`src/rtl/washer_ctrl_gen2.sv`:
```
// Washing machine cycle controller.
// Runs FILL -> WASH -> DRAIN -> (RFILL -> RINSE -> RDRAIN) x RINSES -> SPIN -> DONE,
// scaling fill and agitate times by the latched load size. An open door freezes
// the active phase and its timer until the door closes again.
module washer_ctrl_gen2 #(
    parameter int LOAD_W    = 2,
    parameter int CNT_W     = 8,
    parameter int FILL_BASE = 4,
    parameter int WASH_BASE = 8,
    parameter int DRAIN_T   = 3,
    parameter int SPIN_T    = 5,
    parameter int RINSES    = 1
) (
    input  logic              clk,
    input  logic              reset,
    input  logic              Start,
    input  logic              Door,
    input  logic [LOAD_W-1:0] load,
    output logic              Agitator,
    output logic              Motor,
    output logic              Pump,
    output logic              Speed,
    output logic              Water,
    output logic              Busy,
    output logic              Paused,
    output logic              Done,
    output logic [3:0]        phase
);

    typedef enum logic [3:0] {
        ST_IDLE   = 4'd0,
        ST_FILL   = 4'd1,
        ST_WASH   = 4'd2,
        ST_DRAIN  = 4'd3,
        ST_RFILL  = 4'd4,
        ST_RINSE  = 4'd5,
        ST_RDRAIN = 4'd6,
        ST_SPIN   = 4'd7,
        ST_DONE   = 4'd8
    } state_t;

    state_t            state_r, state_s;
    logic [CNT_W-1:0]  timer_r, timer_s;
    logic [LOAD_W-1:0] lq_r, lq_s;
    logic [3:0]        rinse_r, rinse_s;
    logic              paused_r, paused_s;
    // {phase[3:0], Water, Agitator, Motor, Pump, Speed, Busy, Paused, Done}
    logic [11:0]       out_r, out_s;

    // Phase length minus one: the value the timer is loaded with on entry.
    function automatic logic [CNT_W-1:0] dur_m1(input state_t st, input logic [LOAD_W-1:0] lq);
        logic [CNT_W-1:0] units;
        logic [CNT_W-1:0] d;
        units = CNT_W'(lq) + CNT_W'(1);
        case (st)
            ST_FILL, ST_RFILL:   d = CNT_W'(FILL_BASE) * units;
            ST_WASH, ST_RINSE:   d = CNT_W'(WASH_BASE) * units;
            ST_DRAIN, ST_RDRAIN: d = CNT_W'(DRAIN_T);
            ST_SPIN:             d = CNT_W'(SPIN_T);
            default:             d = CNT_W'(1);
        endcase
        return d - CNT_W'(1);
    endfunction

    // Phase that follows an active phase once its timer expires.
    function automatic state_t succ(input state_t st, input logic [3:0] rinse);
        state_t n;
        case (st)
            ST_FILL:   n = ST_WASH;
            ST_WASH:   n = ST_DRAIN;
            ST_DRAIN:  n = (RINSES == 0) ? ST_SPIN : ST_RFILL;
            ST_RFILL:  n = ST_RINSE;
            ST_RINSE:  n = ST_RDRAIN;
            ST_RDRAIN: n = (({1'b0, rinse} + 5'd1) < 5'(RINSES)) ? ST_RFILL : ST_SPIN;
            ST_SPIN:   n = ST_DONE;
            default:   n = ST_IDLE;
        endcase
        return n;
    endfunction

    // Actuator/status decode of a state and pause flag; paused phases drive nothing.
    function automatic logic [11:0] decode(input state_t st, input logic p);
        logic w, a, m, pu, sp;
        w  = 1'b0;
        a  = 1'b0;
        m  = 1'b0;
        pu = 1'b0;
        sp = 1'b0;
        if (!p) begin
            case (st)
                ST_FILL, ST_RFILL:   w = 1'b1;
                ST_WASH, ST_RINSE:   begin a = 1'b1; m = 1'b1; end
                ST_DRAIN, ST_RDRAIN: pu = 1'b1;
                ST_SPIN:             begin m = 1'b1; sp = 1'b1; pu = 1'b1; end
                default:             begin end
            endcase
        end else begin
            w = 1'b0;
        end
        return {4'(st), w, a, m, pu, sp, (st != ST_IDLE), p, (st == ST_DONE)};
    endfunction

    // Next-state logic: start latching, door freeze, timer countdown and phase advance.
    always_comb begin
        state_s  = state_r;
        timer_s  = timer_r;
        lq_s     = lq_r;
        rinse_s  = rinse_r;
        paused_s = 1'b0;
        case (state_r)
            ST_IDLE: begin
                if (Start && !Door) begin
                    state_s = ST_FILL;
                    lq_s    = load;
                    rinse_s = 4'd0;
                    timer_s = dur_m1(ST_FILL, load);
                end else begin
                    state_s = ST_IDLE;
                end
            end
            ST_DONE: begin
                state_s = ST_IDLE;
                timer_s = {CNT_W{1'b0}};
            end
            ST_FILL, ST_WASH, ST_DRAIN, ST_RFILL, ST_RINSE, ST_RDRAIN, ST_SPIN: begin
                // An open door wins over both decrement and advance.
                if (Door) begin
                    paused_s = 1'b1;
                end else if (timer_r != {CNT_W{1'b0}}) begin
                    timer_s = timer_r - CNT_W'(1);
                end else begin
                    state_s = succ(state_r, rinse_r);
                    timer_s = dur_m1(succ(state_r, rinse_r), lq_r);
                    if (state_r == ST_RDRAIN) begin
                        rinse_s = rinse_r + 4'd1;
                    end else begin
                        rinse_s = rinse_r;
                    end
                end
            end
            default: begin
                state_s = ST_IDLE;
                timer_s = {CNT_W{1'b0}};
            end
        endcase
    end

    // Output vector precomputed from next state so outputs come straight from flops.
    always_comb begin
        out_s = decode(state_s, paused_s);
    end

    // State, timer, latched load, rinse count, pause flag and output registers.
    always_ff @(posedge clk or posedge reset) begin
        if (reset) begin
            state_r  <= ST_IDLE;
            timer_r  <= {CNT_W{1'b0}};
            lq_r     <= {LOAD_W{1'b0}};
            rinse_r  <= 4'd0;
            paused_r <= 1'b0;
            out_r    <= 12'd0;
        end else begin
            state_r  <= state_s;
            timer_r  <= timer_s;
            lq_r     <= lq_s;
            rinse_r  <= rinse_s;
            paused_r <= paused_s;
            out_r    <= out_s;
        end
    end

    assign {phase, Water, Agitator, Motor, Pump, Speed, Busy, Paused, Done} = out_r;

endmodule

```
`config.mk`:
```
export PLATFORM = asap7
export DESIGN_NAME = washer_ctrl_gen2
export DESIGN_NICKNAME = d
export VERILOG_FILES = /design/src/rtl/washer_ctrl_gen2.sv
export SDC_FILE = /design/constraint.sdc
export NUM_CORES = 1
export LEC_CHECK = 0
export BUFFER_PORTS_ARGS = -buffer_cell BUFx2_ASAP7_75t_R
export CORE_MARGIN = 1.5
export CORE_UTILIZATION = 45
export CORNER = TC
export CTS_CLUSTER_DIAMETER = 25
export DETAILED_ROUTE_END_ITERATION = 10
export GPL_TIMING_DRIVEN = 1
export PLACE_DENSITY = 0.65
export SETUP_SLACK_MARGIN = 30.0
export SYNTH_ARGS = -nofsm -noshare
export SYNTH_HDL_FRONTEND = slang
export SYNTH_SLANG_ARGS = --single-unit
```
`constraint.sdc`:
```
# times in ps, capacitances in fF
create_clock -name clk -period 916 [get_ports clk]
set_clock_uncertainty 10 [all_clocks]
set_input_delay 183.2 -clock clk [delete_from_list [all_inputs] [get_ports clk]]
set_output_delay 183.2 -clock clk [all_outputs]
set_load 1 [all_outputs]
```
[After elaboration in Yosys (flattened, before gate mapping)]
Cells that the tools add are included.
Operators by class
  eq/ne operators: 26
  $lt $le $gt $ge: 1
  reduce and logical (&&, ||, !) cells: 17
  add/subtract/negate cells: 7
  mux-type cells: 34
Operators with widths (number)
  equality test 4 x 3 -> 1 bit (second input constant): 12
  two-way mux 8 bit: 6
  two-way mux 4 bit: 9
  one-hot mux 4 bit (7 select lines): 1
  equality test 4 x 2 -> 1 bit (second input constant): 6
  one-hot mux 6 bit (4 select lines): 1
  one-hot mux 4 bit (2 select lines): 2
  one-hot mux 8 bit (2 select lines): 1
  subtractor 8 x 1 -> 8 bit (second input constant): 2
  two-way mux 1 bit: 13
  equality test 4 x 1 -> 1 bit (second input constant): 3
  OR reduction 2 bit: 5
  inequality test 2 bit (second input constant): 4
  nonzero test 8 bit: 1
  OR reduction 7 bit: 1
  adder 2 x 1 -> 3 bit (second input constant): 2
  OR reduction 3 bit: 2
  subtractor 5 x 1 -> 6 bit (second input constant): 1
  adder 4 x 1 -> 5 bit (second input constant): 1
  < comparator 5 x 1 -> 1 bit (second input constant): 1
  AND reduction 5 bit: 1
  adder 4 x 1 -> 4 bit (second input constant): 1
  equality test 4 bit (second input constant): 1
  logical NOT 4 bit: 1
  other kinds (6): 7
Storage, ports and cells
  input bits: 6
  logic and storage cells: 90
  bits in registers: 30
  output and inout port bits: 12

[Longest topological paths before layout]
Gate-level depths: netlist of the first run.
  depth in word-level cells: 17
  depth in mapped cells: 8

[Worst setup path before layout of the first run]
No wires, ideal clock.
  path type: input to register
  from: input Door
  to: register out_r[5]
  arrival: 386.8 ps
  stages: 8
  path slack: 510.4 ps
  setup time: 8.7 ps
  cells stage by stage: BUFx2 -> INVx2 -> AND3x4 -> AND3x1 -> OAI21x1 -> OA211x2 -> AO21x1 -> AO32x1
Between the ends
  cells in the longest elaborated chain, start to end: 8
  elaborated cells on any way between the ends: 13
RTL lines
  start, declared: RTL line 17  | input logic Door,
  logical NOT 1 bit: RTL line 112  | if (Start && !Door) begin
  logical AND 1 bit: RTL line 112
  two-way mux 1 bit: RTL line 112
  one-hot mux 4 bit (2 select lines): RTL line 110  | case (state_r)
  equality test 4 x 3 -> 1 bit / equality test 4 x 2 -> 1 bit (equally long branches): RTL line 90  | case (st)
  OR reduction 3 bit (no line)
  two-way mux 1 bit: RTL line 90
  two-way mux 1 bit *: RTL line 89  | if (!p) begin
  net out_s[5]: RTL line 48  | logic [11:0] out_r, out_s;
  end signal, assigned: RTL line 168  | out_r <= out_s;
  end, declared: RTL line 48
Mark *: on every way through the listed nets, which the timed path passes. The rest lies on a longest branch.
A chain may end at the register's enable or synchronous reset.

[Worst setup path in the final report of the first run]
  from: register out_r[11]
  to: output phase[3]
RTL lines
  end, declared: RTL line 27  | output logic [3:0] phase
No word-level cell between the ends.

==> metrics list, run 1 <==
- Area enclosed by the die boundary: 97.2 µm²
* Vias in the first global route: 1365
- Along the worst path, the maximum fanout reaches 14.
- The count of nets left with antenna violations once routing finished came out at 0.
* Clock latency reported for the late side of the worst-skew pair: 49 ps
* Remaining routing DRC violations: 0
- Across the VDD grid, the largest voltage drop is 1.21 mV.
* Cts hold-fix bufs: 0
- Following the worst setup path forward leads to its endpoint at phase[3].
- Counting flops and latches in the post-synthesis netlist gives 21.
- Critical Path End Type: primary output
- The final count of pins violating max slew is 0.
- M2 Wirelength: 168 µm
* Post-synthesis instance total: 161
* Final routed wirelength across all metal layers: 409 µm
- Summed over all layers, the global routing overflow is 0.
* Worst slew pin tran: 180 ps
- During placement, the flow inserted port buffers numbering 17.
* RR Startpoint: out_r[8]$_DFF_PP0_
- 0 antenna diodes ended up in the layout.
* Seq/Total Area, Yosys: 0.376
- 18 I/O pins were placed.
- RSZ-0062 raised after global routing: false
- At the end of routability-driven placement, the weighted congestion stood at 0.493.
- Average footprint of a synthesized cell: 0.132 µm²
- Total routing resource utilization after global routing: 0.0520
- CTS built an H-tree with a depth of 1.
- By startpoint and endpoint, the worst setup path is classified as reg -> out.
* Class of the most critical hold timing path: reg -> reg
* Initial core utilization: 0.480
- Wire segments on M4 add up to 29 µm in the final route.
- Vias/cell: 6.41
- Die Y-Extent: 9.86 µm
- The mapped netlist covers 21.2 µm².
- Clock tree from TritonCTS: built
* Core Box Area: 44.1 µm²
- Total via count in the routed design: 1564
* Critical R2R Capture: timer_r[5]$_DFFE_PP0P_
* Slack of the worst reg-to-reg path: 552 ps
* Clock buffer count from CTS: 3
- Clock-pin slew was measured on the worst setup and hold paths at 41 ps.
- Deepest clock path buffer count: 2
* Power per cell area: 6730 mW/mm²
- Launching instance or port of the critical path: out_r[11]$_DFF_PP0_
* Count of TritonRoute iterations in the first routing pass: 3
* Main flop type after synthesis: DFFASRHQNx1_ASAP7_75t_R
- Arrival time of the worst setup path: 260 ps
- Standard-cell rows: 24
- Synthesis-to-finish area growth: 16.0%
- Synth unique cells: 36
- Once the clock tree was built, the setup fixing pass inserted 0 buffers.
- Number of cell instances on the worst register-to-register path: 7
- Number of fill cells: 247
- Post-detail-place hpwl: 323 µm
- Counting instances, the worst hold path has a depth of 1.
* Share of the clock period used by the worst path: 0.495
- Measured along the x axis, the die boundary spans 9.86 µm.
- In the final design database the tool counted 203 nets.
* Post-CTS sizing: 0
* Fraction of final layout cells sized beyond drive strength 1: 0.321
* Setup Total Neg Slack: 0 ps
- In the synthesized netlist the async set-or-reset flop fraction comes to 1.00.
* Total length of routed M3 wires: 199 µm
- In this run the static leakage power is 16.6 nW.
- The worst path in the final design needs a cycle of 453 ps, including I/O delays and setup.
- Synth warn: 1
- Across all setup checks in the final design, the least slack found is 463 ps.
- Mean routed wirelength per cell: 1.68 µm
* Critical Path Start Type: flip-flop
- The first global-routing pass estimated 660 µm of wire.
* Buffer cell driving the clock tree root: BUFx2_ASAP7_75t_R
* Slew headroom: 0.439
* Total of endpoints with negative setup slack in the final report: 0
* Number of hold violations in the final report: 0
* Maximum capacitance violations: 0
- The clock drives 21 sinks.
- Maximum number of pins on one net before global-route repair: 22
* Worst-case setup slack after placement: 499 ps
* Initial DRC count: 45
* Run status: complete, no violations
* Data required time at the worst endpoint: 723 ps
* Highest attainable clock frequency: 2.21 GHz
## metrics by stage
stage	std cells	instance area [µm²]	power [mW]	utilization	hold slack [ps]
after floorplan	181	22.1	0.136	-	43.4
after global placement	240	24.1	0.148	0.548	47.7
after detailed placement	240	24.1	0.149	0.548	48.3
after CTS	244	24.6	0.166	0.557	46.4
after global routing	244	24.6	0.172	0.557	49.0
final	244	24.6	0.165	0.557	46.6
## cells in the final DEF (no fill, tap or decap), types with 2 or more instances in the layout
master	count
INVx1_ASAP7_75t_R	21
DFFASRHQNx1_ASAP7_75t_R	21
TIEHIx1_ASAP7_75t_R	21
BUFx2_ASAP7_75t_R	20
AND3x1_ASAP7_75t_R	14
NAND2x1_ASAP7_75t_R	11
AO21x1_ASAP7_75t_R	10
NOR2x1_ASAP7_75t_R	9
OA21x2_ASAP7_75t_R	7
AND2x2_ASAP7_75t_R	7
OR3x1_ASAP7_75t_R	6
OR2x2_ASAP7_75t_R	6
INVx2_ASAP7_75t_R	5
AO32x1_ASAP7_75t_R	4
XOR2x2_ASAP7_75t_R	3
OA211x2_ASAP7_75t_R	3
OAI21x1_ASAP7_75t_R	3
AND4x2_ASAP7_75t_R	2
OA31x2_ASAP7_75t_R	2
AND4x1_ASAP7_75t_R	2
AND3x4_ASAP7_75t_R	2
AO221x1_ASAP7_75t_R	2
AOI21x1_ASAP7_75t_R	2
OR4x1_ASAP7_75t_R	2
## cell type report
| cell class | instances | area (µm²) | share of cell area |
|---|---|---|---|
| multi-input cells | 107 | 11.4 | 0.465 |
| tie cells | 21 | 0.919 | 0.0374 |
| flip-flops and latches | 21 | 7.96 | 0.324 |
| clock buffers | 4 | 0.423 | 0.0172 |
| repair buffers | 17 | 1.24 | 0.0504 |
| well taps | 48 | 1.40 | 0.0570 |
| inverters | 26 | 1.21 | 0.0493 |
## kinds of logic (layout without fill, tap and decap cells)
kind of cell	after synthesis	in the layout	synth area share
compound gates	36	36	0.198
other cells	1	21	0.00206
simple gates	66	66	0.302
xor+xnor	5	5	0.0392
buf+inv	32	47	0.0833
flops	21	21	0.376
## power by group
part           total [mW]  switching (mW)  internal (mW)
Combinational      0.0969          0.0465         0.0504
Clock              0.0168         0.00889        0.00796
Sequential         0.0516          0.0137         0.0379
## flip-flops by register name (all words and copies together), names as in the netlist
signal / flops
out_r: 11
timer_r: 8
lq_r: 2
## critical path, stage by stage (launching register included)
cell and delay (ps):
DFFASRHQNx1_ASAP7_75t_R 113, INVx1_ASAP7_75t_R 59, BUFx2_ASAP7_75t_R 37
## cells in the mapped netlist, drive strengths merged (4+ instances only)
cell type / instances / area (µm²)
AO21: 10 / 0.875
NOR2: 9 / 0.787
OR3: 6 / 0.525
NAND2: 12 / 1.11
XOR2: 4 / 0.656
OA21: 7 / 0.714
DFFASRHQN: 21 / 7.96
AND2: 8 / 0.758
INV: 26 / 1.21
OR2: 6 / 0.525
AND4: 4 / 0.437
AND3: 17 / 1.74
BUF: 6 / 0.554
AO32: 4 / 0.467
## worst min path at each step
stage          slack, ps                    from                endpoint
6_report              47  timer_r[7]$_DFFE_PP0P_  timer_r[7]$_DFFE_PP0P_
5_1_grt               49  timer_r[7]$_DFFE_PP0P_  timer_r[7]$_DFFE_PP0P_
4_1_cts               46  timer_r[7]$_DFFE_PP0P_  timer_r[7]$_DFFE_PP0P_
3_5_place_dp          48  timer_r[7]$_DFFE_PP0P_  timer_r[7]$_DFFE_PP0P_
3_3_place_gp          48  timer_r[7]$_DFFE_PP0P_  timer_r[7]$_DFFE_PP0P_
2_1_floorplan         43  timer_r[7]$_DFFE_PP0P_  timer_r[7]$_DFFE_PP0P_
## routing by layer
layer  part of all wire  GRT usage  up-vias
M3                 0.49     0.0985       90
M7                    0          0        -
M4                0.071     0.0136       14
M1                    -          -      591
M5                0.027     0.0167        0
M6                    0          0        0
M2                 0.41      0.124      869
(Power assumes the default switching activity.)
==> run 2: changes to the inputs <==
==> constraint.sdc (replaced) <==
# times in ps, capacitances in fF
create_clock -name clk -period 440 [get_ports clk]
set_clock_uncertainty 10 [all_clocks]
set_input_delay 88 -clock clk [delete_from_list [all_inputs] [get_ports clk]]
set_output_delay 88 -clock clk [all_outputs]
set_load 1 [all_outputs]
==> metrics list, run 2 (synthesis gave the netlist of run 1 again) <==
* Final routed wirelength across all metal layers: 398 µm (was 409 µm)
- Count of TritonRoute iterations in the first routing pass: 2 (was 3)
- The post-cts resize count was 0 (unchanged).
* Slack of the worst reg-to-reg path: 86 ps (was 552 ps)
* RR Startpoint: out_r[10]$_DFF_PP0_ (was out_r[8]$_DFF_PP0_)
- The transition time of the tightest slew-check pin came to 175 ps (was 180 ps).
- Highest attainable clock frequency: 2.79 GHz
- The worst slew margin relative to its limit came to 0.454 (was 0.439).
* Min cycle time layout: 358 ps
- Run status: complete, no violations (unchanged)
* GR peak layer: M2 (unchanged)
- The global-route M4 utilization was 0.0132 (was 0.0136).
- Clock tree from TritonCTS: built (unchanged)
* Fraction of final layout cells sized beyond drive strength 1: 0.321 (unchanged)
- Initial DRC count: 9 (was 45)
- The overflow left after global routing is 0 (unchanged).
* Sinks on Clock Net: 21 (unchanged)
- Final weighted congestion in routability-driven placement: 0.496 (was 0.493)
- Cts hold-fix bufs: 0 (unchanged)
- Vias/cell: 6.29 (was 6.41)
- The initial core utilization was 0.480 (unchanged).
* Vias in the first global route: 1340 (was 1365)
- Leading registers by flop count: out_r: 11 flops, timer_r: 8 flops, lq_r: 2 flops (unchanged).
- Number of hold violations in the final report: 0 (unchanged)
- The final total negative setup slack was 0 ps (unchanged).
- Slew Viols, Final: 0 (unchanged)
- Maximum number of pins on one net before global-route repair: 22 (unchanged)
- Mean routed wirelength per cell: 1.63 µm (was 1.68 µm)
- The clock latency at the later pin of the worst-skew pair is 49 ps (about the same).
* Remaining routing DRC violations: 0 (unchanged)
* Detail Route Antenna Nets: 0 (unchanged)
- Critical R2R Capture: timer_r[5]$_DFFE_PP0P_ (unchanged)
- Smallest setup slack after layout: 81.9 ps (was 463 ps)
* Clock buffer count from CTS: 3 (unchanged)
- CTS HTree Levels: 1 (unchanged)
- The sum of M4 wire segment lengths after detailed routing came to 31 µm (was 29 µm).
- Hold endpoint: timer_r[7]$_DFFE_PP0P_ (unchanged)
* Critical path class: reg -> out (unchanged)
- Post-detail-place hpwl: 312 µm (was 323 µm)
- The class of the tightest hold or removal check is reg -> reg (unchanged).
- The final setup violation count was 0 (unchanged).
- The first-pass GRT wire length is 637 µm (was 660 µm).
- The number of flip-flops under the largest register name was 11 (unchanged).
- Highest-count cells in the layout ignoring fill and taps: INVx1_ASAP7_75t_R (21), DFFASRHQNx1_ASAP7_75t_R (21), TIEHIx1_ASAP7_75t_R (21), BUFx2_ASAP7_75t_R (20), AND3x1_ASAP7_75t_R (14) (unchanged)
- The required time of the critical path came to 342 ps (was 723 ps).
- The maximum VDD drop is 2.07 mV (was 1.21 mV).
- The endpoint class of the critical path is a primary output (unchanged).
* Synthesis-to-finish area growth: 16.0% (unchanged)
* Die Y-Extent: 9.86 µm (unchanged)
- The clock edge transition at the registers on the reported setup and hold paths came to 39 ps (was 41 ps).
- Area enclosed by the die boundary: 97.2 µm² (unchanged)
* M3 Track Usage GR: 0.100 (was 0.0985)
* Worst hold slack: 44.5 ps (was 46.6 ps)
- The setup fix buffers added after clock tree synthesis came to 0 (unchanged).
- The sum of routed wire segments on M2 came to 159 µm (was 168 µm).
- Worst-case setup slack after placement: 91.9 ps (was 499 ps)
- Core Box Area: 44.1 µm² (unchanged)
* M2 demand-to-capacity share in global routing: 0.114 (was 0.124)
* Arrival time of the worst setup path: 260 ps (about the same)
* Die span in x: 9.86 µm (unchanged)
- The number of placement rows was 24 (unchanged).
* Cell count of the worst hold path: 1 (unchanged)
* Leakage power: 16.6 nW (unchanged)
- The startpoint kind of the worst setup timing path was a flip-flop (unchanged).
* Final Net Count: 203 (unchanged)
- Power per cell area: 13900 mW/mm² (was 6730 mW/mm²)
* Worst-path maximum fanout: 14 (unchanged)
* Total routing resource utilization after global routing: 0.0511 (was 0.0520)
- Dividing the final minimum period by the clock period gives 0.814.
- The total number of vias came to 1535 (was 1564).
- Deepest clock path buffer count: 2 (unchanged)
- RSZ-0062 raised after global routing: false (unchanged).
- I/O pin count: 18 (unchanged)
- The most flop-heavy register is out_r (unchanged).
- The worst-case reg-to-reg path depth is 7 (unchanged).
* Buffer cell driving the clock tree root: BUFx2_ASAP7_75t_R (unchanged)
- The max-capacitance violation count is 0 (unchanged).
- The length of routed M3 wiring was 193 µm (was 199 µm).
- Number of buffers added on ports: 17 (unchanged)
- The worst min-delay path startpoint was timer_r[7]$_DFFE_PP0P_ (unchanged).
- Number of fill cells: 266 (was 247)
- Diode insertion count for antenna repair: 0 (unchanged)
[run 2: cell counts in the layout (fill, tap and decap cells not counted)]
Identical to the previous run, type by type.
[run 2: layer usage]
metal	vias up	share of wire
M7	-	0
M6	0	0
M5	0	0.033
M4	15	0.078
M3	85	0.48
M2	842	0.40
M1	593	-
[run 2: cell type report]
type / count / area (µm²) / share of cell area
multi-input combinational: 107 / 11.4 / 0.465
tap: 48 / 1.40 / 0.0570
clock buffer: 4 / 0.423 / 0.0172
sequential: 21 / 7.96 / 0.324
tie: 21 / 0.919 / 0.0374
timing repair buffer: 17 / 1.24 / 0.0504
inverter: 26 / 1.21 / 0.0493
[run 2: worst max-delay path by stage]
stage / startpoint / end / slack [ps]
2_1_floorplan: Door / out_r[5]$_DFF_PP0_ / 130
4_1_cts: out_r[11]$_DFF_PP0_ / Done / 81
3_5_place_dp: out_r[8]$_DFF_PP0_ / timer_r[5]$_DFFE_PP0P_ / 92
5_1_grt: out_r[11]$_DFF_PP0_ / phase[3] / 70
3_3_place_gp: out_r[8]$_DFF_PP0_ / timer_r[5]$_DFFE_PP0P_ / 100
6_report: out_r[11]$_DFF_PP0_ / phase[3] / 82
[run 2: power by group]
group	internal, mW	switching, mW
Clock	0.0166	0.0182
Sequential	0.0789	0.0281
Combinational	0.105	0.0958
[run 2: through the flow]
stage          area (µm²)   util  std cells  total power, mW
6_report             24.6  0.557        244            0.342
5_1_grt              24.6  0.557        244            0.356
4_1_cts              24.6  0.557        244            0.344
3_5_place_dp         24.1  0.548        240            0.310
3_3_place_gp         24.1  0.548        240            0.308
2_1_floorplan        22.1      -        181            0.284
[run 2: critical path: stages (launching register included)]
cell	delay, ps
DFFASRHQNx1_ASAP7_75t_R	115
INVx1_ASAP7_75t_R	58
BUFx2_ASAP7_75t_R	36
==> run 3: changes to the inputs <==
==> constraint.sdc (replaced) <==
# times in ps, capacitances in fF
create_clock -name clk -period 369 [get_ports clk]
set_clock_uncertainty 10 [all_clocks]
set_input_delay 73.8 -clock clk [delete_from_list [all_inputs] [get_ports clk]]
set_output_delay 73.8 -clock clk [all_outputs]
set_load 1 [all_outputs]
==> metrics list, run 3 (synthesis gave the netlist of run 1 again) <==
- Comb power frac: 0.622 (was 0.586)
- Die Y-Extent: 9.86 µm (unchanged)
- The final wirelength was 411 µm (was 398 µm).
- The CTS tree is built (unchanged).
* Number of cell instances on the worst register-to-register path: 7 (unchanged)
* Worst setup path endpoint: timer_r[5]$_DFFE_PP0P_ (was phase[3])
* Post-layout instance count excluding filler cells: 256 (was 244)
- The post-cts hold buffer count came to 0 (unchanged).
- The count of placed standard cells including taps was 245 (was 240).
* Slew headroom: 0.436 (was 0.454)
- Switch Pwr: 0.175 mW (was 0.142 mW)
- Area enclosed by the die boundary: 97.2 µm² (unchanged)
* Total of endpoints with negative setup slack in the final report: 0 (unchanged)
- The critical setup path kind was reg -> reg (was reg -> out).
* Vias in the first global route: 1342 (was 1340)
- Slew Viols, Final: 0 (unchanged)
* Sw Share: 0.407 (was 0.415)
- Critical Path Start Type: flip-flop (unchanged)
* Clock slew at reported path FFs: 39 ps (about the same)
* First-pass GRT wire length: 657 µm (was 637 µm)
- Remaining routing DRC violations: 0 (unchanged)
* Maximum number of pins on one net before global-route repair: 22 (unchanged)
- The ratio of total power to cell area came to 16700 mW/mm² (was 13900 mW/mm²).
* Post-Layout Inst Area: 25.7 µm² (was 24.6 µm²)
- The initial core utilization was 0.480 (unchanged).
- Critical Path End Type: flip-flop (was primary output)
- The class of the tightest hold or removal check is in -> reg (was reg -> reg).
* Clock latency reported for the late side of the worst-skew pair: 49 ps (about the same)
- The clock tree root buffer cell is BUFx2_ASAP7_75t_R (unchanged).
- Total routing resource utilization after global routing: 0.0524 (was 0.0511)
- Data required time at the worst endpoint: 392 ps (was 342 ps)
* Placement-stage cell area: 24.6 µm² (was 24.1 µm²)
- The via density per instance is 6.12 (was 6.29).
* CTS HTree Levels: 1 (unchanged)
* Clock network fraction of total power: 0.096 (was 0.102)
* Final total power: 0.430 mW (was 0.342 mW)
- Detail Route Antenna Nets: 0 (unchanged)
* Setup Total Neg Slack: 0 ps (unchanged)
* Share of the clock period used by the worst path: 0.894
* RSZ-0062 raised after global routing: false (unchanged)
- Diode insertion count for antenna repair: 0 (unchanged)
- Standard-cell rows: 24 (unchanged)
* Leading registers by flop count: out_r: 11 flops, timer_r: 8 flops, lq_r: 2 flops (unchanged)
- The most flop-heavy register is out_r (unchanged).
- The quantity of I/O buffers inserted on ports came to 17 (unchanged).
* Core Box Area: 44.1 µm² (unchanged)
* Highest attainable clock frequency: 3.03 GHz
- The maximum clock path buffer count is 2 (unchanged).
- The launch point of the worst reg-to-reg path is out_r[10]$_DFF_PP0_ (unchanged).
- Leakage power: 18.6 nW (was 16.6 nW)
- The sequential fraction of design power was 0.281 (was 0.313).
- Remaining global-route overflow: 0 (unchanged)
- Clock buffer count from CTS: 3 (unchanged)
* Synthesis-to-finish area growth: 21.3% (was 16.0%)
- Initial DRC count: 16 (was 9)
- The pre-CTS setup slack came to 41.4 ps (was 91.9 ps).
- Min cycle time layout: 330 ps
- Peak VDD IR: 2.98 mV (was 2.07 mV)
- The first-pass iteration count of the detailed router came to 3 (was 2).
- The final cell utilization of the core was 0.583 (was 0.557).
- The worst hold-check slack was 35.9 ps (was 44.5 ps).
- Highest-count cells in the layout ignoring fill and taps: INVx1_ASAP7_75t_R (21), DFFASRHQNx1_ASAP7_75t_R (21), TIEHIx1_ASAP7_75t_R (21), BUFx2_ASAP7_75t_R (20), AND3x1_ASAP7_75t_R (13) (was INVx1_ASAP7_75t_R (21), DFFASRHQNx1_ASAP7_75t_R (21), TIEHIx1_ASAP7_75t_R (21), BUFx2_ASAP7_75t_R (20), AND3x1_ASAP7_75t_R (14)).
- Mean routed wirelength per cell: 1.61 µm (was 1.63 µm)
- Worst-path maximum fanout: 9 (was 14)
- The half-perimeter wire length of the detailed placement result was 323 µm (was 312 µm).
- The final number of hold-violating endpoints is 0 (unchanged).
- The number of flip-flops under the largest register name was 11 (unchanged).
* Launching instance or port of the critical path: out_r[10]$_DFF_PP0_ (was out_r[11]$_DFF_PP0_)
- Fraction of final layout cells sized beyond drive strength 1: 0.365 (was 0.321)
- The number of placed I/O pins was 18 (unchanged).
* Final Net Count: 215 (was 203)
- The critical path arrival was 353 ps (was 260 ps).
* Smallest setup slack after layout: 38.9 ps (was 81.9 ps)
- Critical R2R Capture: timer_r[5]$_DFFE_PP0P_ (unchanged)
* Slack of the worst reg-to-reg path: 39 ps (was 86 ps)
* Sinks on Clock Net: 21 (unchanged)
* Die span in x: 9.86 µm (unchanged)
- The total number of vias came to 1567 (was 1535).
- Maximum capacitance violations: 0 (unchanged)
- The internal power consumption is 0.255 mW (was 0.200 mW).
* Worst slew pin tran: 180 ps (was 175 ps)
* Final weighted congestion in routability-driven placement: 0.504 (was 0.496)
- Run status: complete, no violations (unchanged).
==> run 3: cell type report <==
| type | instances | area, µm² |
|---|---|---|
| timing repair buffer | 29 | 2.35 |
| clock buffer | 4 | 0.423 |
| inverter | 26 | 1.21 |
| tap | 48 | 1.40 |
| tie | 21 | 0.919 |
| fill | 251 | 18.4 |
| sequential | 21 | 7.96 |
| multi-input combinational | 107 | 11.4 |
==> run 3: worst max-delay path, cell delays in order, from the launching register on <==
cell                     delay (ps)
DFFASRHQNx1_ASAP7_75t_R          96
XOR2x2_ASAP7_75t_R               46
AO33x2_ASAP7_75t_R               41
AO21x1_ASAP7_75t_R               28
INVx2_ASAP7_75t_R                13
AND3x1_ASAP7_75t_R               32
XOR2x1_ASAP7_75t_R               23
AO32x1_ASAP7_75t_R               24
==> run 3: power groups by stage <==
stage | clock network [mW] | registers (mW) | logic, mW
detailed placement | 0 | 0.124 | 0.254
floorplan | 0 | 0.114 | 0.224
global placement | 0 | 0.123 | 0.253
global route | 0.0444 | 0.123 | 0.279
finish | 0.0414 | 0.121 | 0.268
CTS | 0.0418 | 0.121 | 0.256
==> run 3: how the worst min path moves through the flow <==
stage,to,cells past startpoint,startpoint,slack [ps]
final,timer_r[2]$_DFFE_PP0P_,2,load[0],36
after CTS,timer_r[2]$_DFFE_PP0P_,2,load[0],36
after floorplan,timer_r[7]$_DFFE_PP0P_,1,timer_r[7]$_DFFE_PP0P_,43
after global placement,timer_r[7]$_DFFE_PP0P_,1,timer_r[7]$_DFFE_PP0P_,46
after global routing,timer_r[2]$_DFFE_PP0P_,2,load[0],33
after detailed placement,timer_r[7]$_DFFE_PP0P_,1,timer_r[7]$_DFFE_PP0P_,48
==> run 3: layer usage <==
| layer | up-vias | routed length [µm] | track usage |
|---|---|---|---|
| M7 | - | 0 | 0 |
| M6 | 0 | 0 | 0 |
| M5 | 0 | 12 | 0.0180 |
| M4 | 14 | 31 | 0.0132 |
| M3 | 82 | 205 | 0.101 |
| M2 | 855 | 162 | 0.123 |
| M1 | 616 | - | - |
==> run 3: repair_timing <==
item | 4_1_cts | 5_1_grt
setup buffers | 0 | 7
endpoints found under the setup margin | 0 | 2
resized for setup | 0 | 1
